File: src/rtl/parity_serializer_pkg.sv
// Shared types and constants for the serial parity link transmitter.
// Holds the FSM state encoding, the default payload width and the parity selection codes.
package parity_serializer_pkg;

    typedef enum logic [1:0] {
        ST_IDLE   = 2'd0,
        ST_DATA   = 2'd1,
        ST_PARITY = 2'd2
    } state_t;

    localparam int DEFAULT_DATA_WIDTH = 8;

    localparam int PARITY_EVEN = 0;
    localparam int PARITY_ODD  = 1;

endpackage

File: src/rtl/parity_serializer_piso_parity_shifter.sv
// Parallel-in serial-out shifter with a running XOR parity bit.
// The serial output is a flop, so load/shift/emit_parity decide what appears on the next cycle.
module piso_parity_shifter #(
    parameter int DATA_WIDTH = 8,
    parameter int ODD_PARITY = 0
) (
    input  logic                  clk,
    input  logic                  rst,
    input  logic                  load,
    input  logic                  shift,
    input  logic                  emit_parity,
    input  logic [DATA_WIDTH-1:0] load_data,
    output logic                  seq_out
);

    localparam logic ODD_BIT = (ODD_PARITY != 0);

    logic [DATA_WIDTH-1:0] shift_q;
    logic                  parity_q;
    logic                  seq_out_q;

    // Bit 0 goes straight to the output on load, so the register keeps only the remaining bits.
    always_ff @(posedge clk or posedge rst) begin
        if (rst) begin
            shift_q   <= '0;
            parity_q  <= 1'b0;
            seq_out_q <= 1'b0;
        end else if (load) begin
            shift_q   <= {1'b0, load_data[DATA_WIDTH-1:1]};
            parity_q  <= load_data[0];
            seq_out_q <= load_data[0];
        end else if (shift) begin
            shift_q   <= {1'b0, shift_q[DATA_WIDTH-1:1]};
            parity_q  <= parity_q ^ shift_q[0];
            seq_out_q <= shift_q[0];
        end else if (emit_parity) begin
            seq_out_q <= parity_q ^ ODD_BIT;
        end else begin
            seq_out_q <= 1'b0;
        end
    end

    assign seq_out = seq_out_q;

endmodule

File: src/rtl/parity_serializer.sv
// Serial parity link transmitter: accepts words on valid/ready, sends them LSB-first plus one parity bit.
// Holds the frame FSM, bit counter and handshake; the datapath lives in piso_parity_shifter.
module parity_serializer
    import parity_serializer_pkg::*;
#(
    parameter int DATA_WIDTH = DEFAULT_DATA_WIDTH,
    parameter int ODD_PARITY = PARITY_EVEN
) (
    input  logic                  clk,
    input  logic                  rst,
    input  logic [DATA_WIDTH-1:0] in_data,
    input  logic                  in_valid,
    output logic                  in_ready,
    output logic                  seqOut,
    output logic                  seqValid,
    output logic                  frameEnd,
    output logic                  busy
);

    localparam int CNT_W = (DATA_WIDTH > 2) ? $clog2(DATA_WIDTH) : 1;
    localparam logic [CNT_W-1:0] LAST_CNT = CNT_W'(DATA_WIDTH - 1);

    state_t           state_q, state_d;
    logic [CNT_W-1:0] bit_cnt_q;
    logic             seq_valid_q, frame_end_q;
    logic             seq_valid_d, frame_end_d;
    logic             handshake;
    logic             load, shift, emit_parity;

    // Ready comes from registered state only, never from in_valid.
    assign in_ready  = (state_q == ST_IDLE) || (state_q == ST_PARITY);
    assign handshake = in_valid && in_ready;
    assign busy      = (state_q != ST_IDLE);

    always_ff @(posedge clk or posedge rst) begin
        if (rst) begin
            state_q <= ST_IDLE;
        end else begin
            state_q <= state_d;
        end
    end

    always_comb begin
        state_d     = state_q;
        load        = 1'b0;
        shift       = 1'b0;
        emit_parity = 1'b0;
        case (state_q)
            ST_IDLE: begin
                if (handshake) begin
                    load    = 1'b1;
                    state_d = ST_DATA;
                end
            end
            ST_DATA: begin
                if (bit_cnt_q == LAST_CNT) begin
                    emit_parity = 1'b1;
                    state_d     = ST_PARITY;
                end else begin
                    shift = 1'b1;
                end
            end
            ST_PARITY: begin
                if (handshake) begin
                    load    = 1'b1;
                    state_d = ST_DATA;
                end else begin
                    state_d = ST_IDLE;
                end
            end
            default: state_d = ST_IDLE;
        endcase
        seq_valid_d = (state_d != ST_IDLE);
        frame_end_d = (state_d == ST_PARITY);
    end

    // Counter tracks the index of the bit currently on seqOut.
    always_ff @(posedge clk or posedge rst) begin
        if (rst) begin
            bit_cnt_q <= '0;
        end else if (load) begin
            bit_cnt_q <= '0;
        end else if (shift) begin
            bit_cnt_q <= bit_cnt_q + 1'b1;
        end
    end

    always_ff @(posedge clk or posedge rst) begin
        if (rst) begin
            seq_valid_q <= 1'b0;
            frame_end_q <= 1'b0;
        end else begin
            seq_valid_q <= seq_valid_d;
            frame_end_q <= frame_end_d;
        end
    end

    assign seqValid = seq_valid_q;
    assign frameEnd = frame_end_q;

    piso_parity_shifter #(
        .DATA_WIDTH (DATA_WIDTH),
        .ODD_PARITY (ODD_PARITY)
    ) u_shifter (
        .clk         (clk),
        .rst         (rst),
        .load        (load),
        .shift       (shift),
        .emit_parity (emit_parity),
        .load_data   (in_data),
        .seq_out     (seqOut)
    );

endmodule
File: config.mk
export PLATFORM = asap7
export DESIGN_NAME = parity_serializer
export DESIGN_NICKNAME = d
export VERILOG_FILES = /design/src/rtl/parity_serializer_pkg.sv /design/src/rtl/parity_serializer_piso_parity_shifter.sv /design/src/rtl/parity_serializer.sv
export SDC_FILE = /design/constraint.sdc
export NUM_CORES = 1
export LEC_CHECK = 0
export BUFFER_PORTS_ARGS = -buffer_cell BUFx2_ASAP7_75t_R
export CAP_MARGIN = 20
export CORE_UTILIZATION = 40
export CORNER = TC
export DETAILED_ROUTE_END_ITERATION = 8
export SLEW_MARGIN = 20
export SYNTH_ARGS = -nofsm -noshare
export SYNTH_HDL_FRONTEND = slang
export SYNTH_SLANG_ARGS = --single-unit
File: constraint.sdc
# times in ps, capacitances in fF
create_clock -name clk -period 280 [get_ports clk]
set_input_delay 42 -clock clk [delete_from_list [all_inputs] [get_ports clk]]
set_output_delay 42 -clock clk [all_outputs]
set_load 2 [all_outputs]
==> results_tabular.tex, run 1 <==
\begin{tabular}{lr}
\hline
Metric & Value \\
\hline
\multicolumn{2}{l}{\textbf{Status}} \\
\quad Result of the run & finished, final reports clean \\
\multicolumn{2}{l}{\textbf{Critical path}} \\
\quad Startpoint types & flip-flop \\
\quad Worst setup EP type & flip-flop \\
\quad Crit-path max cell delay & approximately 94 ps \\
\quad Data arrival time of the worst path & 266 ps \\
\quad Crit path required time & 307 ps \\
\quad Cell chain of the critical path & NOR3x2 > OA31x2 > OR3x1 > OA21x2 \\
\quad Critical path class & reg2reg \\
\quad Reg-to-Reg End & u\_shifter.shift\_q[0] \\
\quad Number of cells traversed by the worst register-to-register path & 4 \\
\quad Worst-path maximum fanout & 14 \\
\quad Slowest-stage cell, CP & DFFASRHQNx1 \\
\quad Worst-case register-to-register setup slack & slightly above 40 ps \\
\quad Reg2reg start & bit\_cnt\_q[0] \\
\multicolumn{2}{l}{\textbf{Drt}} \\
\quad First-pass detailed-route iteration total & 2 \\
\quad Number of DRC violations after detailed-routing iteration 0 & 29 \\
\quad Total Routed Length & around 190 um \\
\quad DRT M2 WL & just under 80 um \\
\quad Detail-routed net length per standard cell & around 1.3 um \\
\quad Highest metal used & M5 \\
\quad M3 Wirelength & approximately 86 um \\
\quad Routed wire length on M4 & between 15 and 20 um \\
\quad \# DRC & 0 \\
\quad Number of vias after detailed routing & $\sim$790 \\
\quad Vias per cell & between 5 and 6 \\
\quad Post-DRT Antenna Nets & 0 \\
\multicolumn{2}{l}{\textbf{Cells and area}} \\
\quad N\_diodes & 0 \\
\quad Fraction of final layout cells sized beyond drive strength 1 & approximately a third \\
\quad Area growth from synthesis to final layout & 21.4\% \\
\quad Post-route standard cell area excluding fillers & between 10 and 15 um2 \\
\quad Number of nets in the final layout & 121 \\
\multicolumn{2}{l}{\textbf{Clock network}} \\
\quad Count of instances resized after the clock tree is built & 0 \\
\quad Num CTS Buffers & 3 \\
\quad Worst-Skew Late Latency & between 40 and 50 ps \\
\quad Post-CTS setup buffer count & 0 \\
\quad Buffer depth of the longest clock path & 2 \\
\quad Clock tree from TritonCTS & done \\
\quad Number of buffers inserted by hold repair at cts & 0 \\
\quad Number of clock sinks & 15 \\
\quad H-tree levels & 1 \\
\quad Clock Tree Root & BUFx2 \\
\quad Worst-path clk slew & 27 ps \\
\multicolumn{2}{l}{\textbf{Synthesis}} \\
\quad Yosys top cell by area & DFFASRHQNx1 \\
\quad Yosys reg bits & 15 \\
\quad Top-count cell post-synth & DFFASRHQNx1 \\
\quad Count of warnings emitted by yosys & 1 \\
\quad Primary FF master, synth & DFFASRHQNx1 \\
\quad Syn Area/Cell & 0.149 um2 \\
\quad Netlist Area Pre-Place & between 10 and 15 um2 \\
\quad Fraction of synthesized cell area taken by the top area cell type & a little under half \\
\quad Unique masters post-synth & 24 \\
\quad Leading cell types by total area after synthesis & DFFASRHQNx1 48\%, OA21x2 6.9\%, NAND2x1 5.9\%, AND3x1 4.4\%, AO21x1 4.4\% \\
\quad Post-Synthesis Cells & 80 \\
\quad Seq/Total Area, Yosys & a little under half \\
\quad Commonest cells post-synth & 15 x DFFASRHQNx1, 8 x NAND2x1, 8 x OA21x2, 7 x INVx1 \\
\quad Fraction of registers with async set/reset & 100\% \\
\multicolumn{2}{l}{\textbf{Timing}} \\
\quad Period utilization & between 80\% and 90\% \\
\quad Setup\_tns & 0 ps \\
\quad Actual slew at the worst max-slew pin & about 130 ps \\
\quad Min Clock Period, post-route & roughly 240 ps \\
\quad RSZ-0062 raised after global routing & no \\
\quad Final Hold Slack & 18.3 ps \\
\quad Worst relative slew slack & between 50\% and 60\% \\
\quad Top achievable clock speed & around 4200 MHz \\
\quad Number of hold violations in the final report & 0 \\
\quad Clk\_skew & between 2 and 3 ps \\
\quad Final setup violation count & 0 \\
\quad Max Slew Vio Count & 0 \\
\multicolumn{2}{l}{\textbf{Place}} \\
\quad Standard cell area after detailed placement & $\sim$14 um2 \\
\quad Total of buffers placed on input and output ports & 15 \\
\quad DPL Wire Length & about 140 um \\
\quad Placer's final routability congestion estimate & between 0.4 and 0.5 \\
\multicolumn{2}{l}{\textbf{Global route}} \\
\quad First-pass GRT wire length & $\sim$310 um \\
\quad Congestion Overflow GR & 0 \\
\quad Largest net degree at the start of global routing & 16 \\
\quad Total routing usage reported by global routing & around 4.4\% \\
\quad Via count of the first global-routing pass & around 720 \\
\multicolumn{2}{l}{\textbf{Hold path}} \\
\quad Start point of the worst min-delay path & in\_data[7] \\
\quad Class of the tightest hold or removal check & in2reg \\
\quad Hold Path Sink & u\_shifter.shift\_q[6] \\
\quad Hold Path Stages & 2 \\
\multicolumn{2}{l}{\textbf{Floorplan}} \\
\quad Num ports & 16 \\
\quad Overall die height & $\sim$7.5 um \\
\quad Core ar. & 27.7 um2 \\
\quad Floorplan row count & 19 \\
\quad Die boundary width & about 7.5 um \\
\quad Die Outline Area & around 56 um2 \\
\quad Initial core utilization & between 40 and 50\% \\
\multicolumn{2}{l}{\textbf{Job}} \\
\quad Count of max-cap constraint violations & 0 \\
\multicolumn{2}{l}{\textbf{Pwr}} \\
\quad Power density normalized to cell area & 24,900 mW/mm2 \\
\quad Leak pwr & about 8.4 nW \\
\quad VDD IR max & between 8000 and 9000 uV \\
\quad Overall power of the completed layout & 360 uW \\
\hline
\end{tabular}
## state kept, by name (all words and copies together) (netlist names)
signal              count
u_shifter.parity_q      1
u_shifter.shift_q       7
state_q                 1
u_shifter.seq_out       1
frameEnd                1
bit_cnt_q               3
seqValid                1
## through the flow
stage | std cells | utilization (%) | setup WS (ps)
finish | 147 | 52.2 | 41.5
global route | 147 | 52.2 | 35.2
CTS | 147 | 52.2 | 42.3
detailed placement | 143 | 51.1 | 47.5
global placement | 143 | 51.1 | 50.5
floorplan | 94 | - | 60.0
## routing by layer
layer / global-route usage (%) / up-vias
M6: 0 / 0
M2: 9.44 / 438
M5: 2.66 / 0
M4: 2.25 / 12
M3: 7.63 / 31
M7: 0 / -
M1: - / 306
## power breakdown
group / leakage, nW / total, mW / switching (mW) / internal [mW]
Clock: 0.273 / 0.0346 / 0.0200 / 0.0145
Sequential: 2.66 / 0.144 / 0.0343 / 0.110
Combinational: 5.46 / 0.181 / 0.0856 / 0.0958
## layout by cell type, fill, tap and decap left out, drive strengths merged, types with 5 or more instances in the layout
| cell | count |
|---|---|
| BUF | 20 |
| DFFASRHQN | 15 |
| TIEHI | 15 |
| INV | 10 |
| NAND2 | 9 |
| OA21 | 8 |
| AND3 | 6 |
| OR3 | 6 |
| AO21 | 6 |
| NOR2 | 5 |
## final cells by class
cell class	instances	area (um2)
Tap cell	38	1.11
Fill cell	159	13.3
Multi-Input combinational cell	49	5.03
Clock buffer	4	0.292
Tie cell	15	0.656
Sequential cell	15	5.69
Inverter	10	0.496
Timing Repair Buffer	16	1.18
## how the worst max path moves through the flow
stage                            start                   end  slack [ps]  cells past startpoint
after floorplan             state_q[0]  u_shifter.shift_q[1]          60                      6
after global placement    bit_cnt_q[0]  u_shifter.shift_q[0]          50                      4
after detailed placement  bit_cnt_q[0]  u_shifter.shift_q[0]          48                      4
after CTS                 bit_cnt_q[0]  u_shifter.shift_q[0]          42                      4
after global routing      bit_cnt_q[0]  u_shifter.shift_q[0]          35                      4
final                     bit_cnt_q[0]  u_shifter.shift_q[0]          42                      4
## worst max-delay path, delay by kind of cell, from the launching register on
family          cells  cell delay (ps)
flops               1               94
simple gates        2               50
compound gates      2               77
## cell families after synthesis
group / Yosys count / share of synthesized area [%]
AND/OR/NAND/NOR: 30 / 25.0
AO/OA/AOI/OAI: 19 / 17.3
flip-flops: 15 / 47.8
buffers and inverters: 15 / 9.56
other: 1 / 0.368
(Power assumes the default switching activity.)
==> run 2: changes to the inputs <==
--- a/config.mk
+++ b/config.mk
@@ -10,6 +10,7 @@
 export CORE_UTILIZATION = 40
 export CORNER = TC
 export DETAILED_ROUTE_END_ITERATION = 8
+export PLACE_DENSITY = 0.7
 export SLEW_MARGIN = 20
 export SYNTH_ARGS = -nofsm -noshare
 export SYNTH_HDL_FRONTEND = slang
==> run 2 against run 1 <==
Effect of this change:
- non-clock buffer count unchanged
- flip-flop and latch count stayed put
- count of clock-buffer cells in the layout stayed put
- global-route usage is 0.077 points lower
- final area is the same
- critical path depth unchanged
- routed wire length fell by 6.7%
- via count is the same
- critical endpoint unchanged
- highest routed layer unchanged
==> results_tabular.tex, run 2 (same netlist as run 1, synthesis figures left out) <==
\begin{tabular}{lr}
\hline
Metric & Value \\
\hline
\multicolumn{2}{l}{\textbf{Status}} \\
\quad Result of the run & finished, final reports clean (unchanged) \\
\multicolumn{2}{l}{\textbf{Timing}} \\
\quad Clk\_skew & 2.67 ps (was 2.88 ps) \\
\quad Setup slack after layout & 42.5 ps (was 41.5 ps) \\
\quad RSZ-0062 raised after global routing & no (unchanged) \\
\quad Period utilization & 84.8\% (was 85.2\%) \\
\quad Worst relative slew slack & 61.2\% (was 59.3\%) \\
\quad Setup\_tns & 0 ps (unchanged) \\
\quad Final setup violation count & 0 (unchanged) \\
\quad Top achievable clock speed & 4210 MHz (was 4190 MHz) \\
\quad Min Clock Period, post-route & 238 ps (about the same) \\
\quad Max Slew Vio Count & 0 (unchanged) \\
\quad Actual slew at the worst max-slew pin & 124 ps (was 130 ps) \\
\quad Number of hold violations in the final report & 0 (unchanged) \\
\multicolumn{2}{l}{\textbf{Critical path}} \\
\quad Reg2reg start & bit\_cnt\_q[0] (unchanged) \\
\quad Reg-to-Reg End & u\_shifter.shift\_q[0] (unchanged) \\
\quad Number of cells traversed by the worst register-to-register path & 4 (unchanged) \\
\quad Crit path required time & 307 ps (about the same) \\
\quad Critical path class & reg2reg (unchanged) \\
\quad Worst-case register-to-register setup slack & 42 ps (about the same) \\
\quad Worst-path maximum fanout & 14 (unchanged) \\
\quad Worst setup EP type & flip-flop (unchanged) \\
\quad Data arrival time of the worst path & 264 ps (was 266 ps) \\
\quad Startpoint types & flip-flop (unchanged) \\
\multicolumn{2}{l}{\textbf{Cells and area}} \\
\quad Leading cell types in the layout, fill and taps excluded & 19 x BUFx2, 15 x DFFASRHQNx1, 15 x TIEHIx1 (unchanged) \\
\quad Count of filler cells inserted in the layout & 157 (was 159) \\
\quad Fraction of final layout cells sized beyond drive strength 1 & 32.1\% (unchanged) \\
\quad Fraction of the core area covered by cells at the end of the flow & 52.2\% (unchanged) \\
\quad Number of nets in the final layout & 121 (unchanged) \\
\quad Area growth from synthesis to final layout & 21.4\% (unchanged) \\
\quad Most common cell after layout, fill and taps aside & BUFx2 (unchanged) \\
\quad Number of flip-flops under the largest register name & 7 (unchanged) \\
\quad Post-route standard cell area excluding fillers & 14.4 um2 (unchanged) \\
\quad Register bank with the most flops & u\_shifter.shift\_q (unchanged) \\
\quad N\_diodes & 0 (unchanged) \\
\quad Registers with the most flip-flops & u\_shifter.shift\_q x7, bit\_cnt\_q x3 (unchanged) \\
\multicolumn{2}{l}{\textbf{Floorplan}} \\
\quad Die boundary width & 7.45 um (unchanged) \\
\quad Floorplan row count & 19 (unchanged) \\
\quad Num ports & 16 (unchanged) \\
\quad Initial core utilization & 42.9\% (unchanged) \\
\quad Overall die height & 7.45 um (unchanged) \\
\quad Die Outline Area & 55.5 um2 (unchanged) \\
\quad Core ar. & 27.7 um2 (unchanged) \\
\multicolumn{2}{l}{\textbf{Place}} \\
\quad DPL Wire Length & 137 um (was 142 um) \\
\quad Total of buffers placed on input and output ports & 15 (unchanged) \\
\quad Dpl ws & 49.0 ps (was 47.5 ps) \\
\quad Standard cell area after detailed placement & 14.2 um2 (unchanged) \\
\quad Placer's final routability congestion estimate & 0.483 (was 0.464) \\
\multicolumn{2}{l}{\textbf{Clock network}} \\
\quad Number of buffers inserted by hold repair at cts & 0 (unchanged) \\
\quad Num CTS Buffers & 3 (unchanged) \\
\quad Number of clock sinks & 15 (unchanged) \\
\quad Buffer depth of the longest clock path & 2 (unchanged) \\
\quad Clock tree from TritonCTS & done (unchanged) \\
\quad Worst-Skew Late Latency & 42 ps (was 43 ps) \\
\quad Worst-path clk slew & 26 ps (was 27 ps) \\
\quad H-tree levels & 1 (unchanged) \\
\quad Clock Tree Root & BUFx2 (unchanged) \\
\quad Post-CTS setup buffer count & 0 (unchanged) \\
\quad Count of instances resized after the clock tree is built & 0 (unchanged) \\
\multicolumn{2}{l}{\textbf{Pwr}} \\
\quad Power density normalized to cell area & 24,900 mW/mm2 (about the same) \\
\quad VDD IR max & 7670 uV (was 8310 uV) \\
\quad Leak pwr & 8.39 nW (unchanged) \\
\multicolumn{2}{l}{\textbf{Job}} \\
\quad Count of max-cap constraint violations & 0 (unchanged) \\
\multicolumn{2}{l}{\textbf{Drt}} \\
\quad Highest metal used & M5 (unchanged) \\
\quad Number of vias after detailed routing & 787 (unchanged) \\
\quad Number of DRC violations after detailed-routing iteration 0 & 42 (was 29) \\
\quad Post-DRT Antenna Nets & 0 (unchanged) \\
\quad M3 Wirelength & 82 um (was 86 um) \\
\quad Routed wire length on M4 & 15 um (was 16 um) \\
\quad First-pass detailed-route iteration total & 2 (unchanged) \\
\quad \# DRC & 0 (unchanged) \\
\quad Vias per cell & 5.35 (unchanged) \\
\quad DRT M2 WL & 72 um (was 79 um) \\
\quad Detail-routed net length per standard cell & 1.22 um (was 1.31 um) \\
\quad Total Routed Length & 180 um (was 193 um) \\
\multicolumn{2}{l}{\textbf{Hold path}} \\
\quad Hold Path Stages & 2 (unchanged) \\
\quad Class of the tightest hold or removal check & in2reg (unchanged) \\
\quad Start point of the worst min-delay path & in\_data[7] (unchanged) \\
\quad Hold Path Sink & u\_shifter.shift\_q[6] (unchanged) \\
\multicolumn{2}{l}{\textbf{Global route}} \\
\quad Total routing usage reported by global routing & 4.34\% (was 4.42\%) \\
\quad First-pass GRT wire length & 316 um (was 313 um) \\
\quad Congestion Overflow GR & 0 (unchanged) \\
\quad Largest net degree at the start of global routing & 16 (unchanged) \\
\quad Via count of the first global-routing pass & 741 (was 723) \\
\hline
\end{tabular}
[run 2: area by class of cell]
class	count	area, um2	share of cell area [%]
clock buffers	4	0.292	2.02
inverters	10	0.496	3.43
tie cells	15	0.656	4.54
flip-flops and latches	15	5.69	39.4
multi-input cells	49	5.03	34.8
well taps	38	1.11	7.67
repair buffers	16	1.18	8.17
[run 2: worst max-delay path: stages, from the launching register on]
cell and delay [ps]:
DFFASRHQNx1 93, NOR3x2 26, OA31x2 56, OR3x1 24, OA21x2 21
[run 2: worst max-delay path by stage]
stage,to,start,cells after the start
2_1_floorplan,u_shifter.shift_q[1],state_q[0],6
3_3_place_gp,u_shifter.shift_q[0],bit_cnt_q[0],4
3_5_place_dp,u_shifter.shift_q[0],bit_cnt_q[0],4
4_1_cts,u_shifter.shift_q[0],bit_cnt_q[0],4
5_1_grt,u_shifter.shift_q[0],bit_cnt_q[0],4
6_report,u_shifter.shift_q[0],bit_cnt_q[0],4
[run 2: report_power, final]
part	leakage, nW	internal [mW]	switching [mW]
logic	5.46	0.0958	0.0860
registers	2.66	0.110	0.0341
clock network	0.273	0.0145	0.0194
total	8.39	0.220	0.140
[run 2: routing by layer]
metal	up-vias	track usage, %
M1	306	-
M2	422	9.95
M3	47	7.46
M4	12	1.96
M5	0	2.14
M6	0	0
M7	-	0
[run 2: through the flow]
step / hold WS [ps] / power, mW / instances
global placement: 67.9 / 0.325 / 143
CTS: 17.4 / 0.361 / 147
finish: 18.0 / 0.360 / 147
floorplan: 51.5 / 0.320 / 94
global route: 16.5 / 0.374 / 147
detailed placement: 68.9 / 0.328 / 143
==> run 3: changes to the inputs <==
==> constraint.sdc (replaced) <==
# times in ps, capacitances in fF
create_clock -name clk -period 240 [get_ports clk]
set_input_delay 36 -clock clk [delete_from_list [all_inputs] [get_ports clk]]
set_output_delay 36 -clock clk [all_outputs]
set_load 2 [all_outputs]
==> run 3 against run 2 <==
Effect of this change:
- count of clock-buffer cells in the layout stayed put
- clock skew is 0.18 ps higher
- final area is 3.6% higher
- worst hold slack worse by 5.2 ps
- first-iteration DRC count is 71% lower
- utilization is 1.9 points higher
- critical path depth is 1 lower
- total power is 21% higher
- combinational power is 30% higher
- sequential share of layout area is 1.4 points lower
- setup slack worse by 33 ps
- via count is 2.0% lower
- critical endpoint is now busy
- largest cell class unchanged
==> results_tabular.tex, run 3 (same netlist as run 1, synthesis figures left out) <==
\begin{tabular}{lr}
\hline
Metric & Value \\
\hline
\multicolumn{2}{l}{\textbf{Timing}} \\
\quad Number of hold violations in the final report & 0 (unchanged) \\
\quad RSZ-0062 raised after global routing & no (unchanged) \\
\quad Worst relative slew slack & 61.5\% (was 61.2\%) \\
\quad Min Clock Period, post-route & between 200 and 250 ps \\
\quad Clk\_skew & 2.85 ps (was 2.67 ps) \\
\quad Final setup violation count & 0 (unchanged) \\
\quad Actual slew at the worst max-slew pin & 123 ps (was 124 ps) \\
\quad Top achievable clock speed & 4330 MHz \\
\quad Max Slew Vio Count & 0 (unchanged) \\
\quad Period utilization & 96.2\% \\
\quad Setup\_tns & 0 ps (unchanged) \\
\quad Final Hold Slack & 12.8 ps (was 18.0 ps) \\
\multicolumn{2}{l}{\textbf{Hold path}} \\
\quad Class of the tightest hold or removal check & in2reg (unchanged) \\
\multicolumn{2}{l}{\textbf{Pwr}} \\
\quad VDD IR max & 12,600 uV (was 7670 uV) \\
\quad Internal power & 271 uW (was 220 uW) \\
\quad Overall power of the completed layout & 435 uW (was 360 uW) \\
\quad Clock share of power & 9.0\% (was 9.4\%) \\
\quad Leak pwr & 9.16 nW (was 8.39 nW) \\
\quad Net load switching power & 164 uW (was 140 uW) \\
\quad Share of power burned in combinational logic & 54.3\% (was 50.5\%) \\
\quad Sw Share & 37.7\% (was 38.8\%) \\
\quad Power density normalized to cell area & 29,100 mW/mm2 (was 24,900 mW/mm2) \\
\quad Share of total power in sequential cells & 36.7\% (was 40.0\%) \\
\multicolumn{2}{l}{\textbf{Status}} \\
\quad Result of the run & finished, final reports clean (unchanged) \\
\multicolumn{2}{l}{\textbf{Clock network}} \\
\quad Worst-Skew Late Latency & 42 ps (about the same) \\
\quad Clock tree from TritonCTS & done (unchanged) \\
\quad Clock Tree Root & BUFx2 (unchanged) \\
\quad Buffer depth of the longest clock path & 2 (unchanged) \\
\quad Num CTS Buffers & 3 (unchanged) \\
\quad Worst-path clk slew & 26 ps (about the same) \\
\quad Number of clock sinks & 15 (unchanged) \\
\quad H-tree levels & 1 (unchanged) \\
\quad Count of instances resized after the clock tree is built & 0 (unchanged) \\
\quad Post-CTS setup buffer count & 0 (unchanged) \\
\quad Number of buffers inserted by hold repair at cts & 0 (unchanged) \\
\multicolumn{2}{l}{\textbf{Cells and area}} \\
\quad Registers with the most flip-flops & u\_shifter.shift\_q x7, bit\_cnt\_q x3 (unchanged) \\
\quad Number of flip-flops under the largest register name & 7 (unchanged) \\
\quad Post-route standard cell area excluding fillers & 15.0 um2 (was 14.4 um2) \\
\quad Count of filler cells inserted in the layout & 155 (was 157) \\
\quad Fraction of final layout cells sized beyond drive strength 1 & 35.7\% (was 32.1\%) \\
\quad Most common cell after layout, fill and taps aside & BUFx2 (unchanged) \\
\quad Layout Cells excl Fill & 153 (was 147) \\
\quad Leading cell types in the layout, fill and taps excluded & 19 x BUFx2, 15 x DFFASRHQNx1, 15 x TIEHIx1 (unchanged) \\
\quad N\_diodes & 0 (unchanged) \\
\quad Area growth from synthesis to final layout & 25.9\% (was 21.4\%) \\
\quad Number of nets in the final layout & 127 (was 121) \\
\quad Register bank with the most flops & u\_shifter.shift\_q (unchanged) \\
\multicolumn{2}{l}{\textbf{Floorplan}} \\
\quad Overall die height & 7.45 um (unchanged) \\
\quad Num ports & 16 (unchanged) \\
\quad Die boundary width & 7.45 um (unchanged) \\
\quad Core ar. & 27.7 um2 (unchanged) \\
\quad Initial core utilization & 42.9\% (unchanged) \\
\quad Floorplan row count & 19 (unchanged) \\
\quad Die Outline Area & 55.5 um2 (unchanged) \\
\multicolumn{2}{l}{\textbf{Global route}} \\
\quad Largest net degree at the start of global routing & 16 (unchanged) \\
\quad Total routing usage reported by global routing & 4.20\% (was 4.34\%) \\
\quad Congestion Overflow GR & 0 (unchanged) \\
\quad First-pass GRT wire length & 307 um (was 316 um) \\
\quad Via count of the first global-routing pass & 721 (was 741) \\
\multicolumn{2}{l}{\textbf{Place}} \\
\quad Placer's final routability congestion estimate & 0.473 (was 0.483) \\
\quad Standard cell area after detailed placement & 14.7 um2 (was 14.2 um2) \\
\quad Total of buffers placed on input and output ports & 15 (unchanged) \\
\quad DPL Wire Length & 150 um (was 137 um) \\
\quad Cell total after placement & 149 (was 143) \\
\multicolumn{2}{l}{\textbf{Critical path}} \\
\quad Critical path class & reg2out (was reg2reg) \\
\quad Crit path required time & 204 ps (was 307 ps) \\
\quad Worst-path maximum fanout & 5 (was 14) \\
\quad Data arrival time of the worst path & 195 ps (was 264 ps) \\
\quad Startpoint types & flip-flop (unchanged) \\
\quad Worst setup EP type & output port (was flip-flop) \\
\multicolumn{2}{l}{\textbf{Drt}} \\
\quad Post-DRT Antenna Nets & 0 (unchanged) \\
\quad Vias per cell & 5.04 (was 5.35) \\
\quad Total Routed Length & 184 um (was 180 um) \\
\quad Number of vias after detailed routing & 771 (was 787) \\
\quad Detail-routed net length per standard cell & 1.20 um (was 1.22 um) \\
\quad Routed wire length on M4 & 12 um (was 15 um) \\
\quad M3 Wirelength & 79 um (was 82 um) \\
\quad DRT M2 WL & 82 um (was 72 um) \\
\quad \# DRC & 0 (unchanged) \\
\quad Number of DRC violations after detailed-routing iteration 0 & 12 (was 42) \\
\quad First-pass detailed-route iteration total & 2 (unchanged) \\
\multicolumn{2}{l}{\textbf{Job}} \\
\quad Count of max-cap constraint violations & 0 (unchanged) \\
\hline
\end{tabular}
run 3: changes by cell type in the layout (fill, tap and decap cells not counted):
cell,previous run,this run
BUFx3,1,7
run 3: critical path, stage by stage, from the launching register on:
cell and delay (ps):
DFFASRHQNx1 84, BUFx3 34, NAND2x1 11, BUFx2 22
run 3: cell type report:
cell class	instances	area (um2)	share of cell area [%]
clock buffer	4	0.292	1.95
inverter	10	0.496	3.31
multi-input combinational	49	5.03	33.6
sequential	15	5.69	38.0
tap	38	1.11	7.40
tie	15	0.656	4.38
timing repair buffer	22	1.71	11.4
run 3: layer usage:
layer	up-vias	share of wire [%]	track usage [%]
M5	0	4.9	1.63
M2	415	45	9.89
M7	-	0	0
M4	10	6.5	1.96
M6	0	0	0
M3	28	43	7.30
M1	318	-	-
run 3: path summary, 6_finish.rpt:
kind | slack [ps] | from | depth (start not counted) | end
setup / recovery | 9 | state_q[0] | 3 | busy
hold / removal | 13 | in_data[7] | 2 | u_shifter.shift_q[6]
setup reg to reg | 14 | state_q[0] | 5 | u_shifter.parity_q
hold reg to reg | 68 | u_shifter.shift_q[6] | 2 | u_shifter.shift_q[6]
max in group asynchronous | 196 | rst | 2 | state_q[0]
min in group asynchronous | 18 | rst | 2 | u_shifter.shift_q[3]
run 3: through the flow:
step,setup slack (ps),util [%]
4_1_cts,7.72,54.1
3_3_place_gp,21.7,53.0
2_1_floorplan,20.0,-
6_report,9.23,54.1
5_1_grt,0.879,54.1
3_5_place_dp,17.5,53.0
run 3: power by group through the flow:
| stage | combinational, mW | sequential [mW] | clock [mW] |
|---|---|---|---|
| 2_1_floorplan | 0.214 | 0.159 | 0 |
| 3_3_place_gp | 0.236 | 0.162 | 0 |
| 3_5_place_dp | 0.237 | 0.163 | 0 |
| 4_1_cts | 0.238 | 0.160 | 0.0402 |
| 5_1_grt | 0.248 | 0.162 | 0.0419 |
| 6_report | 0.236 | 0.160 | 0.0393 |
